<file path="config.mk">
export PLATFORM = ihp-sg13g2
export DESIGN_NAME = insn_stream_encoder
export DESIGN_NICKNAME = d
export VERILOG_FILES = /design/src/rtl/insn_stream_encoder_pkg.sv /design/src/rtl/insn_field_packer.sv /design/src/rtl/insn_stream_encoder.sv
export SDC_FILE = /design/constraint.sdc
export NUM_CORES = 1
export LEC_CHECK = 0
export BUFFER_PORTS_ARGS = -buffer_cell sg13g2_buf_2
export CORE_ASPECT_RATIO = 0.7
export CORE_MARGIN = 24
export CORE_UTILIZATION = 55
export DETAILED_ROUTE_END_ITERATION = 10
export PLACE_DENSITY_LB_ADDON = 0.05
export SLEW_MARGIN = 20
export SYNTH_ARGS = -nofsm -noshare
export SYNTH_HDL_FRONTEND = slang
export SYNTH_SLANG_ARGS = --single-unit
</file>
<file path="constraint.sdc">
create_clock -name clk -period 3.1 [get_ports clk]
set_input_delay 0.465 -clock clk [delete_from_list [all_inputs] [get_ports clk]]
set_output_delay 0.465 -clock clk [all_outputs]
set_load 0.05 [all_outputs]
</file>
<file path="src/rtl/insn_stream_encoder_pkg.sv">
// insn_stream_encoder_pkg: RV32I opcode/funct constants, request op codes and encoder state type.
// INSN_ENCODER_NOP_PAD_EN adds the PAD state.
package insn_stream_encoder_pkg;
  localparam logic [6:0] OPC_LOAD = 7'b0000011;
  localparam logic [6:0] OPC_STORE = 7'b0100011;
  localparam logic [6:0] OPC_OP = 7'b0110011;
  localparam logic [6:0] OPC_BRANCH = 7'b1100011;
  localparam logic [2:0] F3_W = 3'b010;
  localparam logic [2:0] F3_AND = 3'b111;
  localparam logic [2:0] F3_OR = 3'b110;
  localparam logic [2:0] F3_ADD = 3'b000;
  localparam logic [2:0] F3_BEQ = 3'b000;
  localparam logic [2:0] F3_BLT = 3'b100;
  localparam logic [6:0] F7_BASE = 7'b0000000;
  localparam logic [6:0] F7_SUB = 7'b0100000;
  localparam logic [31:0] NOP_WORD = 32'h00000013;
  typedef enum logic [2:0] {OP_LW, OP_SW, OP_AND, OP_OR, OP_ADD, OP_SUB, OP_BEQ, OP_BLT} req_op_e;
`ifdef INSN_ENCODER_NOP_PAD_EN
  typedef enum logic [1:0] {RUN = 2'd0, PAD = 2'd1, DONE = 2'd2} state_e;
`else
  typedef enum logic [1:0] {RUN = 2'd0, DONE = 2'd2} state_e;
`endif
endpackage

</file>
<file path="src/rtl/insn_field_packer.sv">
// insn_field_packer: packs one instruction request into its 32-bit RV32I word.
module insn_field_packer
  import insn_stream_encoder_pkg::*;
(
  input  logic [2:0]  op,
  input  logic [4:0]  rs1,
  input  logic [4:0]  rs2,
  input  logic [4:0]  rd,
  input  logic [11:0] imm,
  output logic [31:0] word
);
  logic [31:0] r_word, b_word;
  always_comb begin
    r_word = {op == OP_SUB ? F7_SUB : F7_BASE, rs2, rs1,
              op == OP_AND ? F3_AND : op == OP_OR ? F3_OR : F3_ADD, rd, OPC_OP};
    // branch imm holds the halfword offset imm[12:1], so every bit shifts down by one
    b_word = {imm[11], imm[9:4], rs2, rs1, op == OP_BLT ? F3_BLT : F3_BEQ, imm[3:0], imm[10], OPC_BRANCH};
    word = op == OP_LW ? {imm, rs1, F3_W, rd, OPC_LOAD} :
           op == OP_SW ? {imm[11:5], rs2, rs1, F3_W, imm[4:0], OPC_STORE} :
           (op == OP_BEQ || op == OP_BLT) ? b_word : r_word;
  end
endmodule

</file>
<file path="src/rtl/insn_stream_encoder.sv">
// insn_stream_encoder: encodes instruction requests into RV32I words written sequentially to instruction memory.
// Define INSN_ENCODER_NOP_PAD_EN to fill the remaining memory with NOPs after the last instruction.
module insn_stream_encoder
  import insn_stream_encoder_pkg::*;
#(
  parameter int ADDR_W = 8
) (
  input  logic              clk,
  input  logic              rst_n,
  input  logic              clear,
  input  logic              req_valid,
  output logic              req_ready,
  input  logic [2:0]        req_op,
  input  logic [4:0]        req_rs1,
  input  logic [4:0]        req_rs2,
  input  logic [4:0]        req_rd,
  input  logic [11:0]       req_imm,
  input  logic              req_last,
  output logic              mem_we,
  output logic [ADDR_W-1:0] mem_addr,
  output logic [31:0]       mem_wdata,
  output logic              busy,
  output logic              done,
  output logic              overflow
);
  localparam logic [ADDR_W-1:0] LAST_ADDR = '1;
`ifdef INSN_ENCODER_NOP_PAD_EN
  localparam state_e AFTER_LAST = PAD;
`else
  localparam state_e AFTER_LAST = DONE;
`endif
  state_e state_q, state_d;
  logic [ADDR_W-1:0] count_q, count_d;
  logic we_q, we_d, last_q, last_d, started_q, started_d, overflow_q, overflow_d;
  logic [31:0] wdata_q, wdata_d, enc_word;
  logic in_run, in_pad, at_end, write, finish, accept;
  insn_field_packer u_packer (
    .op   (req_op),
    .rs1  (req_rs1),
    .rs2  (req_rs2),
    .rd   (req_rd),
    .imm  (req_imm),
    .word (enc_word)
  );
  always_comb begin
    in_run = state_q == RUN;
`ifdef INSN_ENCODER_NOP_PAD_EN
    in_pad = state_q == PAD;
`else
    in_pad = 1'b0;
`endif
    at_end = count_q == LAST_ADDR;
    write = (in_run && we_q) || in_pad;
    // the write now issuing is the program's last or lands on the final address: stop accepting
    finish = in_run && we_q && (last_q || at_end);
    req_ready = in_run && !finish;
    accept = req_valid && req_ready && !clear;
    state_d = clear ? RUN :
              finish ? ((last_q && !at_end) ? AFTER_LAST : DONE) :
              (in_pad && at_end) ? DONE : state_q;
    count_d = clear ? '0 : (write && !at_end) ? count_q + 1'b1 : count_q;
    we_d = accept;
    last_d = accept && req_last;
    wdata_d = accept ? enc_word : wdata_q;
    started_d = !clear && (started_q || accept);
    overflow_d = !clear && (overflow_q || (finish && !last_q));
  end
  always_ff @(posedge clk or negedge rst_n) begin
    if (!rst_n) begin
      state_q <= RUN;
      count_q <= '0;
      we_q <= 1'b0;
      last_q <= 1'b0;
      started_q <= 1'b0;
      overflow_q <= 1'b0;
      wdata_q <= '0;
    end else begin
      state_q <= state_d;
      count_q <= count_d;
      we_q <= we_d;
      last_q <= last_d;
      started_q <= started_d;
      overflow_q <= overflow_d;
      wdata_q <= wdata_d;
    end
  end
  assign mem_we = write;
  assign mem_addr = count_q;
  assign mem_wdata = in_pad ? NOP_WORD : wdata_q;
  assign busy = (in_run && started_q) || in_pad;
  assign done = state_q == DONE;
  assign overflow = overflow_q;
endmodule
</file>
==> out/summary.log, run 1 <==
[run_status] result of the run finished clean
[drt] number of violations reported at the end of detailed-routing iteration 0 69
[hold_path] Hold Startpoint overflow
[hold_path] hold-critical path endpoint overflow
[logic_synthesis] cell count after synthesis 183
[drt] post-detailed-route count of antenna-violating nets 0
[clock_tree] Inserted Clock Buffers 9
[drt] wire length per cell 27.2 um
[layout] number of antenna cells inserted 0
[grt] vias in the first global route 1741
[layout] Final nets 310
[drt] DRT Wirelength 7590 um
[worst_setup_path] highest fanout seen on the critical path 6
[clock_tree] TritonCTS clock tree built
[die] Std-Cell Core Area 0.00635 mm2
[drt] post-detailed-route via-to-cell ratio 5.54
[drt] post-route DRC violation count 0
[grt] overall overflow remaining after global route 0
[die] floorplan die width 147 um
[drt] Metal2 Routed Length 3700 um
[sta] number of failing setup endpoints in the final timing report 0
[worst_setup_path] worst reg2reg path endpoint wdata_q[4]
[worst_setup_path] r2r worst-path depth 5
[die] initial core utilization 59.6%
[grt] overall fraction of global-route tracks in use 6.09%
[logic_synthesis] syn avg cell area 20.7 um2
[flow_run] number of max-capacitance violations reported 0
[layout] commonest non-fill, non-tap cell in the layout buf_2
[drt] Routed Metal3 length 3850 um
[grt] first-pass GRT wire length 11400 um
[sta] pins over their slew limit 0
[clock_tree] number of buffers inserted by post-CTS setup repair 0
[worst_setup_path] Crit Path Class reg2out
[clock_tree] Root Buffer buf_4
[die] die area 0.0173 mm2
[place] weighted congestion reported at the end of routability-driven placement 0.555
[logic_synthesis] flip-flop and latch count after synthesis 42
[die] floorplan die height 117 um
[drt] routed wire length on Metal4 45 um
[clock_tree] clk sink count 42
[die] Row Count 17
[grt] pin count of the biggest net entering global routing 9
[place] total of buffers placed on input and output ports 77
[power] total power density per cell area 289 mW/mm2
[worst_setup_path] start of the worst register-to-register path mem_addr[2]
[logic_synthesis] synthesis warning total 1
[sta] highest clock rate 584 MHz
[layout] final core utilization 72.8%
[sta] minimum clock period after layout 1.71 ns
[layout] fraction of final layout cells sized beyond drive strength 1 31.9%
[power] leakage power 133 nW
[layout] count of fill cells added during filler insertion 305
[hold_path] depth of the worst hold-timing path 2
[layout] Layout Area Growth over Synthesis 22.2%
[grt] number of antenna violations at the first check in global routing 0
[sta] slew at the pin closest to its max-slew limit 0.485 ns
[worst_setup_path] kind of end point of the critical path output pin
[sta] endpoints failing hold 0
[sta] max-slew headroom at the worst pin 80.6%
[sta] setup repair after global routing missed its margin false
[worst_setup_path] Data arrival, critical path 1.25 ns
[clock_tree] H-tree depth reported by CTS 3
[sta] final cycle utilization of the critical path 55.2%
[logic_synthesis] fraction of the yosys area taken by sequential cells 54.3%
[drt] first-pass detailed-route iteration total 4
[logic_synthesis] count of unique library cells instantiated by Yosys 25
[sta] Setup Skew 0.00406 ns
[place] dpl hpwl 6290 um
[clock_tree] number of gates resized after CTS 0
[clock_tree] worst skew pair latency 0.22 ns
[die] well tap count 0
[clock_tree] clock transition time at the flip-flop clock pins of the worst setup and hold paths 0.04 ns
[layout] commonest non-fill, non-tap cells in the layout buf_2, mux2_1, dfrbpq_1, inv_1, buf_1
[drt] via count 1546
[die] ports placed on the boundary 80
[worst_setup_path] FF-to-FF setup slack 1.63 ns
[clock_tree] cts-stage hold buffer count 0
[logic_synthesis] combined area of all synthesized cells 0.00379 mm2
[power] Peak VDD IR 2.55 mV
[worst_setup_path] critical path launch point type register
[sta] setup TNS 0 ns
[hold_path] kind of path behind the tightest hold check reg2reg
[clock_tree] buffers from clock root to sink, at most 2
[sta] max-fanout violation count 0
[worst_setup_path] CP required 2.63 ns
[worst max-delay path, stage by stage (launching register included)]
cell	delay, ns
dfrbpq_1	0.23
nand4_1	0.29
o21ai_1	0.23
a21oi_1	0.12
buf_2	0.16
[worst max-delay path by stage]
stage                startpoint         end  slack, ns  cells past startpoint
CTS                 mem_addr[2]   req_ready       1.38                      4
finish              mem_addr[2]   req_ready       1.39                      4
detailed placement        clear  wdata_q[4]       1.58                      5
global placement          clear  wdata_q[4]       1.57                      5
global route        mem_addr[2]   req_ready       1.28                      4
floorplan           mem_addr[2]   req_ready       1.50                      3
[through the flow]
stage	power [W]	area [um2]	hold slack, ns	worst slack (ns)	cells
floorplan	0.00103	3790	0.273	1.50	184
global placement	0.00112	4470	0.294	1.57	264
detailed placement	0.00112	4470	0.295	1.58	264
CTS	0.00135	4630	0.306	1.38	279
global route	0.00139	4630	0.333	1.28	279
finish	0.00134	4630	0.307	1.39	279
[Yosys cell counts (all sizes together)]
master	n	share of area (%)
nor2b	3	0.72
or3	1	0.34
o21ai	4	0.96
nor2	12	2.3
a21oi	7	1.8
and2	2	0.48
nand2b	4	0.96
nand3b	2	0.67
nor4	3	0.86
a22oi	5	1.4
nor3	7	1.7
dfrbpq	42	54
mux2	51	25
xor2	1	0.38
a21o	1	0.34
nand4	2	0.58
xnor2	1	0.38
buf	11	3.4
inv	18	2.6
tielo	1	0.19
or2	2	0.48
nand2	3	0.58
[registers in the layout, summed over array words and instances (netlist names)]
register   count
started_q      1
wdata_q       29
mem_addr       8
state_q        1
last_q         1
we_q           1
overflow       1
[cell families after synthesis]
kind of cell,count (synthesis),synth area share (%)
other,1,0.192
multiplexers,51,24.5
AO/OA/AOI/OAI,17,4.55
AND/OR/NAND/NOR,41,9.63
flip-flops,42,54.3
buffers and inverters,29,5.99
XOR/XNOR,2,0.767
[routing by layer]
layer   vias up  global-route usage, %  part of all wire (%)
Metal5        -                      0                     0
Metal2      691                   13.3                    49
Metal1      847                      -                     -
Metal3        8                   11.2                    51
Metal4        0                      0                  0.59
[final cells by class]
cell class	instances	area, um2	share of cell area, %
inverter	18	98.0	2.12
sequential	42	2060	44.5
clock buffer	9	131	2.82
tie	2	14.5	0.314
timing repair buffer	91	800	17.3
clock inverter	6	32.7	0.706
multi-input combinational	111	1500	32.3
[report_power, final]
part	switching [W]	internal, W	total, W
clock	0.000121	0.000112	0.000233
sequential	0.0000221	0.000808	0.000830
combinational	0.000174	0.000103	0.000277
total	0.000317	0.00102	0.00134
Power figures use the tool's default switching activity.
==> run 2: changes to the inputs <==
--- a/config.mk
+++ b/config.mk
@@ -5,10 +5,11 @@
 export SDC_FILE = /design/constraint.sdc
 export NUM_CORES = 1
 export LEC_CHECK = 0
+export ABC_AREA = 1
 export BUFFER_PORTS_ARGS = -buffer_cell sg13g2_buf_2
 export CORE_ASPECT_RATIO = 0.7
 export CORE_MARGIN = 24
-export CORE_UTILIZATION = 55
+export CORE_UTILIZATION = 51
 export DETAILED_ROUTE_END_ITERATION = 10
 export PLACE_DENSITY_LB_ADDON = 0.05
 export SLEW_MARGIN = 20
==> constraint.sdc (replaced) <==
create_clock -name clk -period 1.6 [get_ports clk]
set_input_delay 0.24 -clock clk [delete_from_list [all_inputs] [get_ports clk]]
set_output_delay 0.24 -clock clk [all_outputs]
set_load 0.05 [all_outputs]
==> run 2 against run 1 <==
  * Clock skew fell by 0.00070 ns
  * Sequential power rose by 90%
  * Critical path depth rose by 5
  * Power rose by 87%
  * Core utilization fell by 4.6 points
  * Flip-flop and latch count did not move
  * Non-clock buffer count rose by 18
  * Critical path type unchanged
  * Largest power group unchanged
==> out/summary.log, run 2 <==
[die] floorplan die height 122 um [+3.7%]
[clock_tree] H-tree depth reported by CTS 3 [unchanged]
[drt] post-route DRC violation count 0 [unchanged]
[worst_setup_path] crit path launch mem_addr[3]
[drt] via count 2072 [+34%]
[die] well tap count 0 [unchanged]
[drt] DRT Wirelength 9220 um [+21%]
[drt] number of violations reported at the end of detailed-routing iteration 0 113 [+64%]
[sta] worst hold slack across all endpoints 0.148 ns [-0.159 ns]
[power] total power density per cell area 513 mW/mm2 [+77%]
[clock_tree] clk sink count 42 [unchanged]
[grt] overall overflow remaining after global route 0 [unchanged]
[place] placed cell area 0.00469 mm2 [+5.0%]
[layout] commonest non-fill, non-tap cells in the layout nand2_1, buf_2, dfrbpq_1, inv_1, buf_1
[sta] number of failing setup endpoints in the final timing report 0 [unchanged]
[worst_setup_path] CP required 1.36 ns [-1.27 ns]
[grt] pin count of the biggest net entering global routing 9 [unchanged]
[logic_synthesis] flip-flop and latch count after synthesis 42 [unchanged]
[sta] minimum clock period after layout 1.49 ns
[clock_tree] Root Buffer buf_4
[drt] first-pass detailed-route iteration total 4 [unchanged]
[die] initial core utilization 55.5% [-4.1 points]
[worst_setup_path] highest fanout seen on the critical path 8 [+2]
[logic_synthesis] combined area of all synthesized cells 0.00397 mm2 [+4.8%]
[hold_path] Hold Startpoint clear
[logic_synthesis] largest area contributor in the synthesized netlist dfrbpq_1
[hold_path] kind of path behind the tightest hold check in2reg
[die] Row Count 18 [+1]
[worst_setup_path] worst reg2reg path endpoint wdata_q[30]
[worst_setup_path] FF-to-FF setup slack 0.34 ns [-1.29 ns]
[clock_tree] TritonCTS clock tree built
[logic_synthesis] most instantiated flip-flop cell in the synthesis netlist dfrbpq_1
[sta] setup TNS 0 ns [unchanged]
[logic_synthesis] most instantiated library cell after synthesis nand2_1
[grt] first-pass GRT wire length 14300 um [+25%]
[sta] slew at the pin closest to its max-slew limit 0.270 ns [-0.215 ns]
[hold_path] hold-critical path endpoint overflow
[run_status] result of the run finished clean
[logic_synthesis] top cells by instance count after synthesis nand2_1, dfrbpq_1, nand4_1
[sta] endpoints failing hold 0 [unchanged]
[flow_run] number of max-capacitance violations reported 0 [unchanged]
[grt] number of antenna violations at the first check in global routing 0 [unchanged]
[grt] overall fraction of global-route tracks in use 6.95% [+0.86 points]
[power] Peak VDD IR 6.88 mV [+170%]
[logic_synthesis] synthesis warning total 1 [unchanged]
[sta] final cycle utilization of the critical path 93.3%
[layout] Final nets 410 [+32%]
[layout] Biggest register wdata_q
[clock_tree] Inserted Clock Buffers 9 [unchanged]
[die] die area 0.0187 mm2 [+8.2%]
[logic_synthesis] cell count after synthesis 272 [+49%]
[clock_tree] worst skew pair latency 0.23 ns [about the same]
[logic_synthesis] top area cells in the synthesized netlist dfrbpq_1, nand2_1, nand4_1
[worst_setup_path] critical path launch point type register
[drt] post-detailed-route count of antenna-violating nets 0 [unchanged]
[logic_synthesis] count of unique library cells instantiated by Yosys 18 [-28%]
[worst_setup_path] Data arrival, critical path 1.25 ns [about the same]
[die] floorplan die width 153 um [+4.3%]
[die] ports placed on the boundary 80 [unchanged]
[logic_synthesis] Yosys top cell area share 51.8% [-2.5 points]
[logic_synthesis] fraction of the yosys area taken by sequential cells 51.8% [-2.5 points]
[worst_setup_path] r2r worst-path depth 9 [+4]
[logic_synthesis] syn avg cell area 14.6 um2 [-29%]
[place] dpl hpwl 7630 um [+21%]
[layout] commonest non-fill, non-tap cell in the layout nand2_1
[layout] number of standard cells in the final layout excluding fillers 379 [+36%]
[drt] post-detailed-route via-to-cell ratio 5.47 [-1.3%]
[sta] max-slew headroom at the worst pin 89.2% [+8.6 points]
[place] weighted congestion reported at the end of routability-driven placement 0.533 [-4.0%]
[sta] pins over their slew limit 0 [unchanged]
[clock_tree] cts-stage hold buffer count 0 [unchanged]
[hold_path] depth of the worst hold-timing path 2 [unchanged]
[grt] vias in the first global route 2197 [+26%]
[power] leakage power 164 nW [+23%]
[clock_tree] buffers from clock root to sink, at most 2 [unchanged]
[place] number of instances in the placed design 361 [+37%]
[sta] max-fanout violation count 0 [unchanged]
[layout] number of antenna cells inserted 0 [unchanged]
[layout] max FFs per register 29 [unchanged]
[worst_setup_path] Crit Path Class reg2out
[worst_setup_path] kind of end point of the critical path output pin
[sta] Setup Skew 0.00336 ns [-0.000698 ns]
[sta] highest clock rate 670 MHz
[clock_tree] clock transition time at the flip-flop clock pins of the worst setup and hold paths 0.04 ns [about the same]
[die] Std-Cell Core Area 0.00715 mm2 [+13%]
[layout] Layout Area Growth over Synthesis 22.9%
[drt] wire length per cell 24.3 um [-11%]
[layout] final non-filler cell area 0.00488 mm2 [+5.4%]
[layout] fraction of final layout cells sized beyond drive strength 1 25.9% [-6.0 points]
[place] total of buffers placed on input and output ports 77 [unchanged]
[worst_setup_path] start of the worst register-to-register path mem_addr[3]
-- run 2: changes by cell type after synthesis, sizes merged, moves of 3 or more --
cell,delta
nand2,+91
mux2,-51
nand4,+26
nand3,+11
o21ai,+9
buf,+7
nor2,+6
a22oi,-5
inv,+5
nand2b,+3
nor2b,+3
nor4,-3
-- run 2: final cells by class --
type | count | area [um2]
flip-flops and latches | 42 | 2060
multi-input cells | 188 | 1580
clock inverters | 6 | 32.7
clock buffers | 9 | 131
repair buffers | 109 | 936
tie cells | 2 | 14.5
inverters | 23 | 125
fillers | 379 | 2270
-- run 2: how the worst max path moves through the flow --
stage	endpoint	slack, ns	cells past startpoint
3_3_place_gp	req_ready	0.30	9
4_1_cts	req_ready	0.02	9
5_1_grt	req_ready	-0.002	9
6_report	req_ready	0.11	9
3_5_place_dp	req_ready	0.23	9
2_1_floorplan	req_ready	0.28	8
-- run 2: logic make-up (layout without fill, tap and decap cells) --
family | after synthesis | after routing | share of synthesized area [%]
and+or+nand+nor | 170 | 170 | 35.6
buffers and inverters | 41 | 147 | 8.23
DFF | 42 | 42 | 51.8
AOI/OAI and AO/OA | 18 | 18 | 4.11
other | 1 | 2 | 0.183
-- run 2: worst max-delay path, stage by stage, from the launching register on --
cell	delay [ns]
dfrbpq_1	0.22
nand2_2	0.09
nor2_2	0.10
nand3_1	0.11
nand2_1	0.07
nand2_2	0.08
buf_2	0.12
nand2_1	0.04
inv_1	0.05
buf_2	0.14
-- run 2: per-layer routing --
| layer | global-route usage [%] | routed length [um] |
|---|---|---|
| Metal4 | 0.0506 | 154 |
| Metal5 | 0 | 0 |
| Metal3 | 12.1 | 4590 |
| Metal2 | 16.1 | 4480 |
-- run 2: through the flow --
step	utilization [%]	power (W)	worst slack (ns)
floorplan	-	0.00190	0.279
global placement	65.6	0.00206	0.295
detailed placement	65.6	0.00207	0.226
CTS	68.0	0.00252	0.0166
global route	68.2	0.00261	-0.00249
finish	68.2	0.00251	0.107
-- run 2: timing repair --
item                       4_1_cts  5_1_grt
setup endpoints to repair        1        1
gates resized for setup          1        2
pin swaps                        1        1
setup buffers                    1        2
-- run 2: power by group --
group | switching, W | internal (W)
Combinational | 0.000328 | 0.000140
Clock | 0.000240 | 0.000218
Sequential | 0.0000342 | 0.00155
==> run 3: changes to the inputs <==
--- a/config.mk
+++ b/config.mk
@@ -9,7 +9,7 @@
 export BUFFER_PORTS_ARGS = -buffer_cell sg13g2_buf_2
 export CORE_ASPECT_RATIO = 0.7
 export CORE_MARGIN = 24
-export CORE_UTILIZATION = 51
+export CORE_UTILIZATION = 55
 export DETAILED_ROUTE_END_ITERATION = 10
 export PLACE_DENSITY_LB_ADDON = 0.05
 export SLEW_MARGIN = 20
==> constraint.sdc (replaced) <==
create_clock -name clk -period 1.8 [get_ports clk]
set_input_delay 0.27 -clock clk [delete_from_list [all_inputs] [get_ports clk]]
set_output_delay 0.27 -clock clk [all_outputs]
set_load 0.005 [all_outputs]
==> run 3 against run 2 <==
  * Power down 18%
  * Core utilization rose by 2.6 points
  * Clock skew up 0.0096 ns
  * Die area decreased by 4.7%
  * Flip-flop and latch count unchanged
  * Clock-buffer cell count unchanged
  * First-iteration DRC count shrank 8.8%
  * Cell area hardly changed
  * Combinational power is 47% lower
  * Largest cell class unchanged
  * Largest power group unchanged
==> out/summary.log, run 3 (synthesis results as in run 2) <==
[run_status] result of the run finished clean
[sta] setup TNS 0 ns [unchanged]
[worst_setup_path] CP required 1.91 ns [+0.55 ns]
[die] Std-Cell Core Area 0.00689 mm2 [-3.7%]
[clock_tree] buffers from clock root to sink, at most 2 [unchanged]
[hold_path] kind of path behind the tightest hold check in2reg
[worst_setup_path] FF-to-FF setup slack 0.35 ns [about the same]
[sta] highest clock rate 691 MHz
[drt] post-detailed-route via-to-cell ratio 5.36 [-1.9%]
[drt] wire length per cell 23.5 um [-3.4%]
[sta] final cycle utilization of the critical path 80.4%
[sta] endpoints failing hold 0 [unchanged]
[hold_path] Hold Startpoint clear
[clock_tree] clock transition time at the flip-flop clock pins of the worst setup and hold paths 0.05 ns [about the same]
[hold_path] depth of the worst hold-timing path 2 [unchanged]
[layout] fraction of final layout cells sized beyond drive strength 1 24.9% [-0.99 points]
[die] die area 0.0178 mm2 [-4.7%]
[drt] post-route DRC violation count 0 [unchanged]
[clock_tree] Inserted Clock Buffers 9 [unchanged]
[clock_tree] cts-stage hold buffer count 0 [unchanged]
[power] total power density per cell area 423 mW/mm2 [-18%]
[layout] Biggest register wdata_q
[die] floorplan die width 150 um [-2.5%]
[layout] count of fill cells added during filler insertion 357 [-5.8%]
[die] initial core utilization 57.6% [+2.1 points]
[place] dpl hpwl 7490 um [-1.8%]
[sta] number of failing setup endpoints in the final timing report 0 [unchanged]
[worst_setup_path] critical path launch point type register
[worst_setup_path] Crit Path Class reg2reg
[die] floorplan die height 119 um [-2.2%]
[layout] number of antenna cells inserted 0 [unchanged]
[sta] minimum clock period after layout 1.45 ns
[die] ports placed on the boundary 80 [unchanged]
[worst_setup_path] kind of end point of the critical path register
[clock_tree] H-tree depth reported by CTS 3 [unchanged]
[clock_tree] worst skew pair latency 0.24 ns [about the same]
[drt] via count 2027 [-2.2%]
[sta] Setup Skew 0.0130 ns [+0.00959 ns]
[worst_setup_path] r2r worst-path depth 10 [+1]
[worst_setup_path] start of the worst register-to-register path mem_addr[0]
[place] total of buffers placed on input and output ports 77 [unchanged]
[sta] max-fanout violation count 0 [unchanged]
[layout] commonest non-fill, non-tap cell in the layout nand2_1
[power] Peak VDD IR 5.65 mV [-18%]
[die] Row Count 18 [unchanged]
[layout] area occupied by registers 0.00206 mm2 [about the same]
[clock_tree] Root Buffer buf_4
[worst_setup_path] highest fanout seen on the critical path 8 [unchanged]
[drt] number of violations reported at the end of detailed-routing iteration 0 103 [-8.8%]
[sta] max-slew headroom at the worst pin 88.9% [-0.38 points]
[grt] overall overflow remaining after global route 0 [unchanged]
[layout] max FFs per register 29 [unchanged]
[drt] DRT Wirelength 8880 um [-3.7%]
[worst_setup_path] worst reg2reg path endpoint wdata_q[9]
[sta] pins over their slew limit 0 [unchanged]
[grt] pin count of the biggest net entering global routing 9 [unchanged]
[layout] Layout Area Growth over Synthesis 22.9% [about the same]
[layout] Final nets 409 [-0.24%]
[clock_tree] TritonCTS clock tree built
[flow_run] number of max-capacitance violations reported 0 [unchanged]
[layout] multi-input logic area 0.00158 mm2 [-0.23%]
[worst_setup_path] Data arrival, critical path 1.55 ns [+0.30 ns]
[grt] overall fraction of global-route tracks in use 7.02% [+0.071 points]
[drt] post-detailed-route count of antenna-violating nets 0 [unchanged]
[sta] slew at the pin closest to its max-slew limit 0.280 ns [+0.00954 ns]
[hold_path] hold-critical path endpoint state_q[1]
[drt] first-pass detailed-route iteration total 4 [unchanged]
[sta] worst hold slack across all endpoints 0.193 ns [+0.0450 ns]
[die] well tap count 0 [unchanged]
[grt] first-pass GRT wire length 13600 um [-4.7%]
[clock_tree] number of gates resized after CTS 0 [-1]
[grt] vias in the first global route 2099 [-4.5%]
[place] weighted congestion reported at the end of routability-driven placement 0.527 [-1.1%]
[grt] number of antenna violations at the first check in global routing 0 [unchanged]
[clock_tree] clk sink count 42 [unchanged]
[layout] commonest non-fill, non-tap cells in the layout nand2_1, buf_2, dfrbpq_1, buf_1, inv_1
[power] leakage power 148 nW [-9.8%]
[clock_tree] number of buffers inserted by post-CTS setup repair 0 [-1]
[sta] setup repair after global routing missed its margin false
[run 3: metal layers]
layer	wire length, um	global-route usage (%)	share of wire, %
Metal5	0	0	0
Metal4	99	0	1.1
Metal3	4540	12.8	51
Metal2	4240	15.5	48
[run 3: power breakdown]
| group | switching [W] | total, W | internal [W] |
|---|---|---|---|
| Clock | 0.000215 | 0.000409 | 0.000194 |
| Combinational | 0.000128 | 0.000250 | 0.000122 |
| Sequential | 0.0000316 | 0.00140 | 0.00137 |
| Total | 0.000375 | 0.00206 | 0.00169 |
[run 3: metrics by stage]
stage	setup WS [ns]	util [%]	cell area (um2)	cells	total power, W
after global routing	0.174	70.8	4880	378	0.00215
after detailed placement	0.381	68.4	4720	363	0.00168
after floorplan	0.747	-	3980	273	0.00153
after CTS	0.355	70.8	4880	378	0.00208
final	0.353	70.8	4880	378	0.00206
after global placement	0.460	68.4	4720	363	0.00167
[run 3: critical path, stage by stage, from the launching register on]
cell and delay, ns:
dfrbpq_1 0.23, nand2_1 0.09, nor2b_1 0.09, nand3_1 0.16, nand2_1 0.07, nand2_2 0.11, nand3_1 0.16, buf_8 0.12
buf_1 0.16, nand2_1 0.08, nand2_1 0.04
[run 3: area by class of cell]
| class | instances | share of cell area (%) |
|---|---|---|
| Sequential cell | 42 | 42.2 |
| Multi-Input combinational cell | 188 | 32.4 |
| Timing Repair Buffer | 108 | 19.3 |
| Clock buffer | 9 | 2.68 |
| Inverter | 23 | 2.57 |
| Clock inverter | 6 | 0.669 |
| Tie cell | 2 | 0.298 |
[run 3: how the worst max path moves through the flow]
stage,to,depth (start not counted),slack [ns],startpoint
finish,wdata_q[9],10,0.35,mem_addr[0]
detailed placement,wdata_q[8],10,0.38,mem_addr[0]
global placement,wdata_q[12],10,0.46,mem_addr[0]
global route,wdata_q[9],10,0.17,mem_addr[0]
floorplan,req_ready,8,0.75,mem_addr[0]
CTS,wdata_q[9],10,0.35,mem_addr[0]
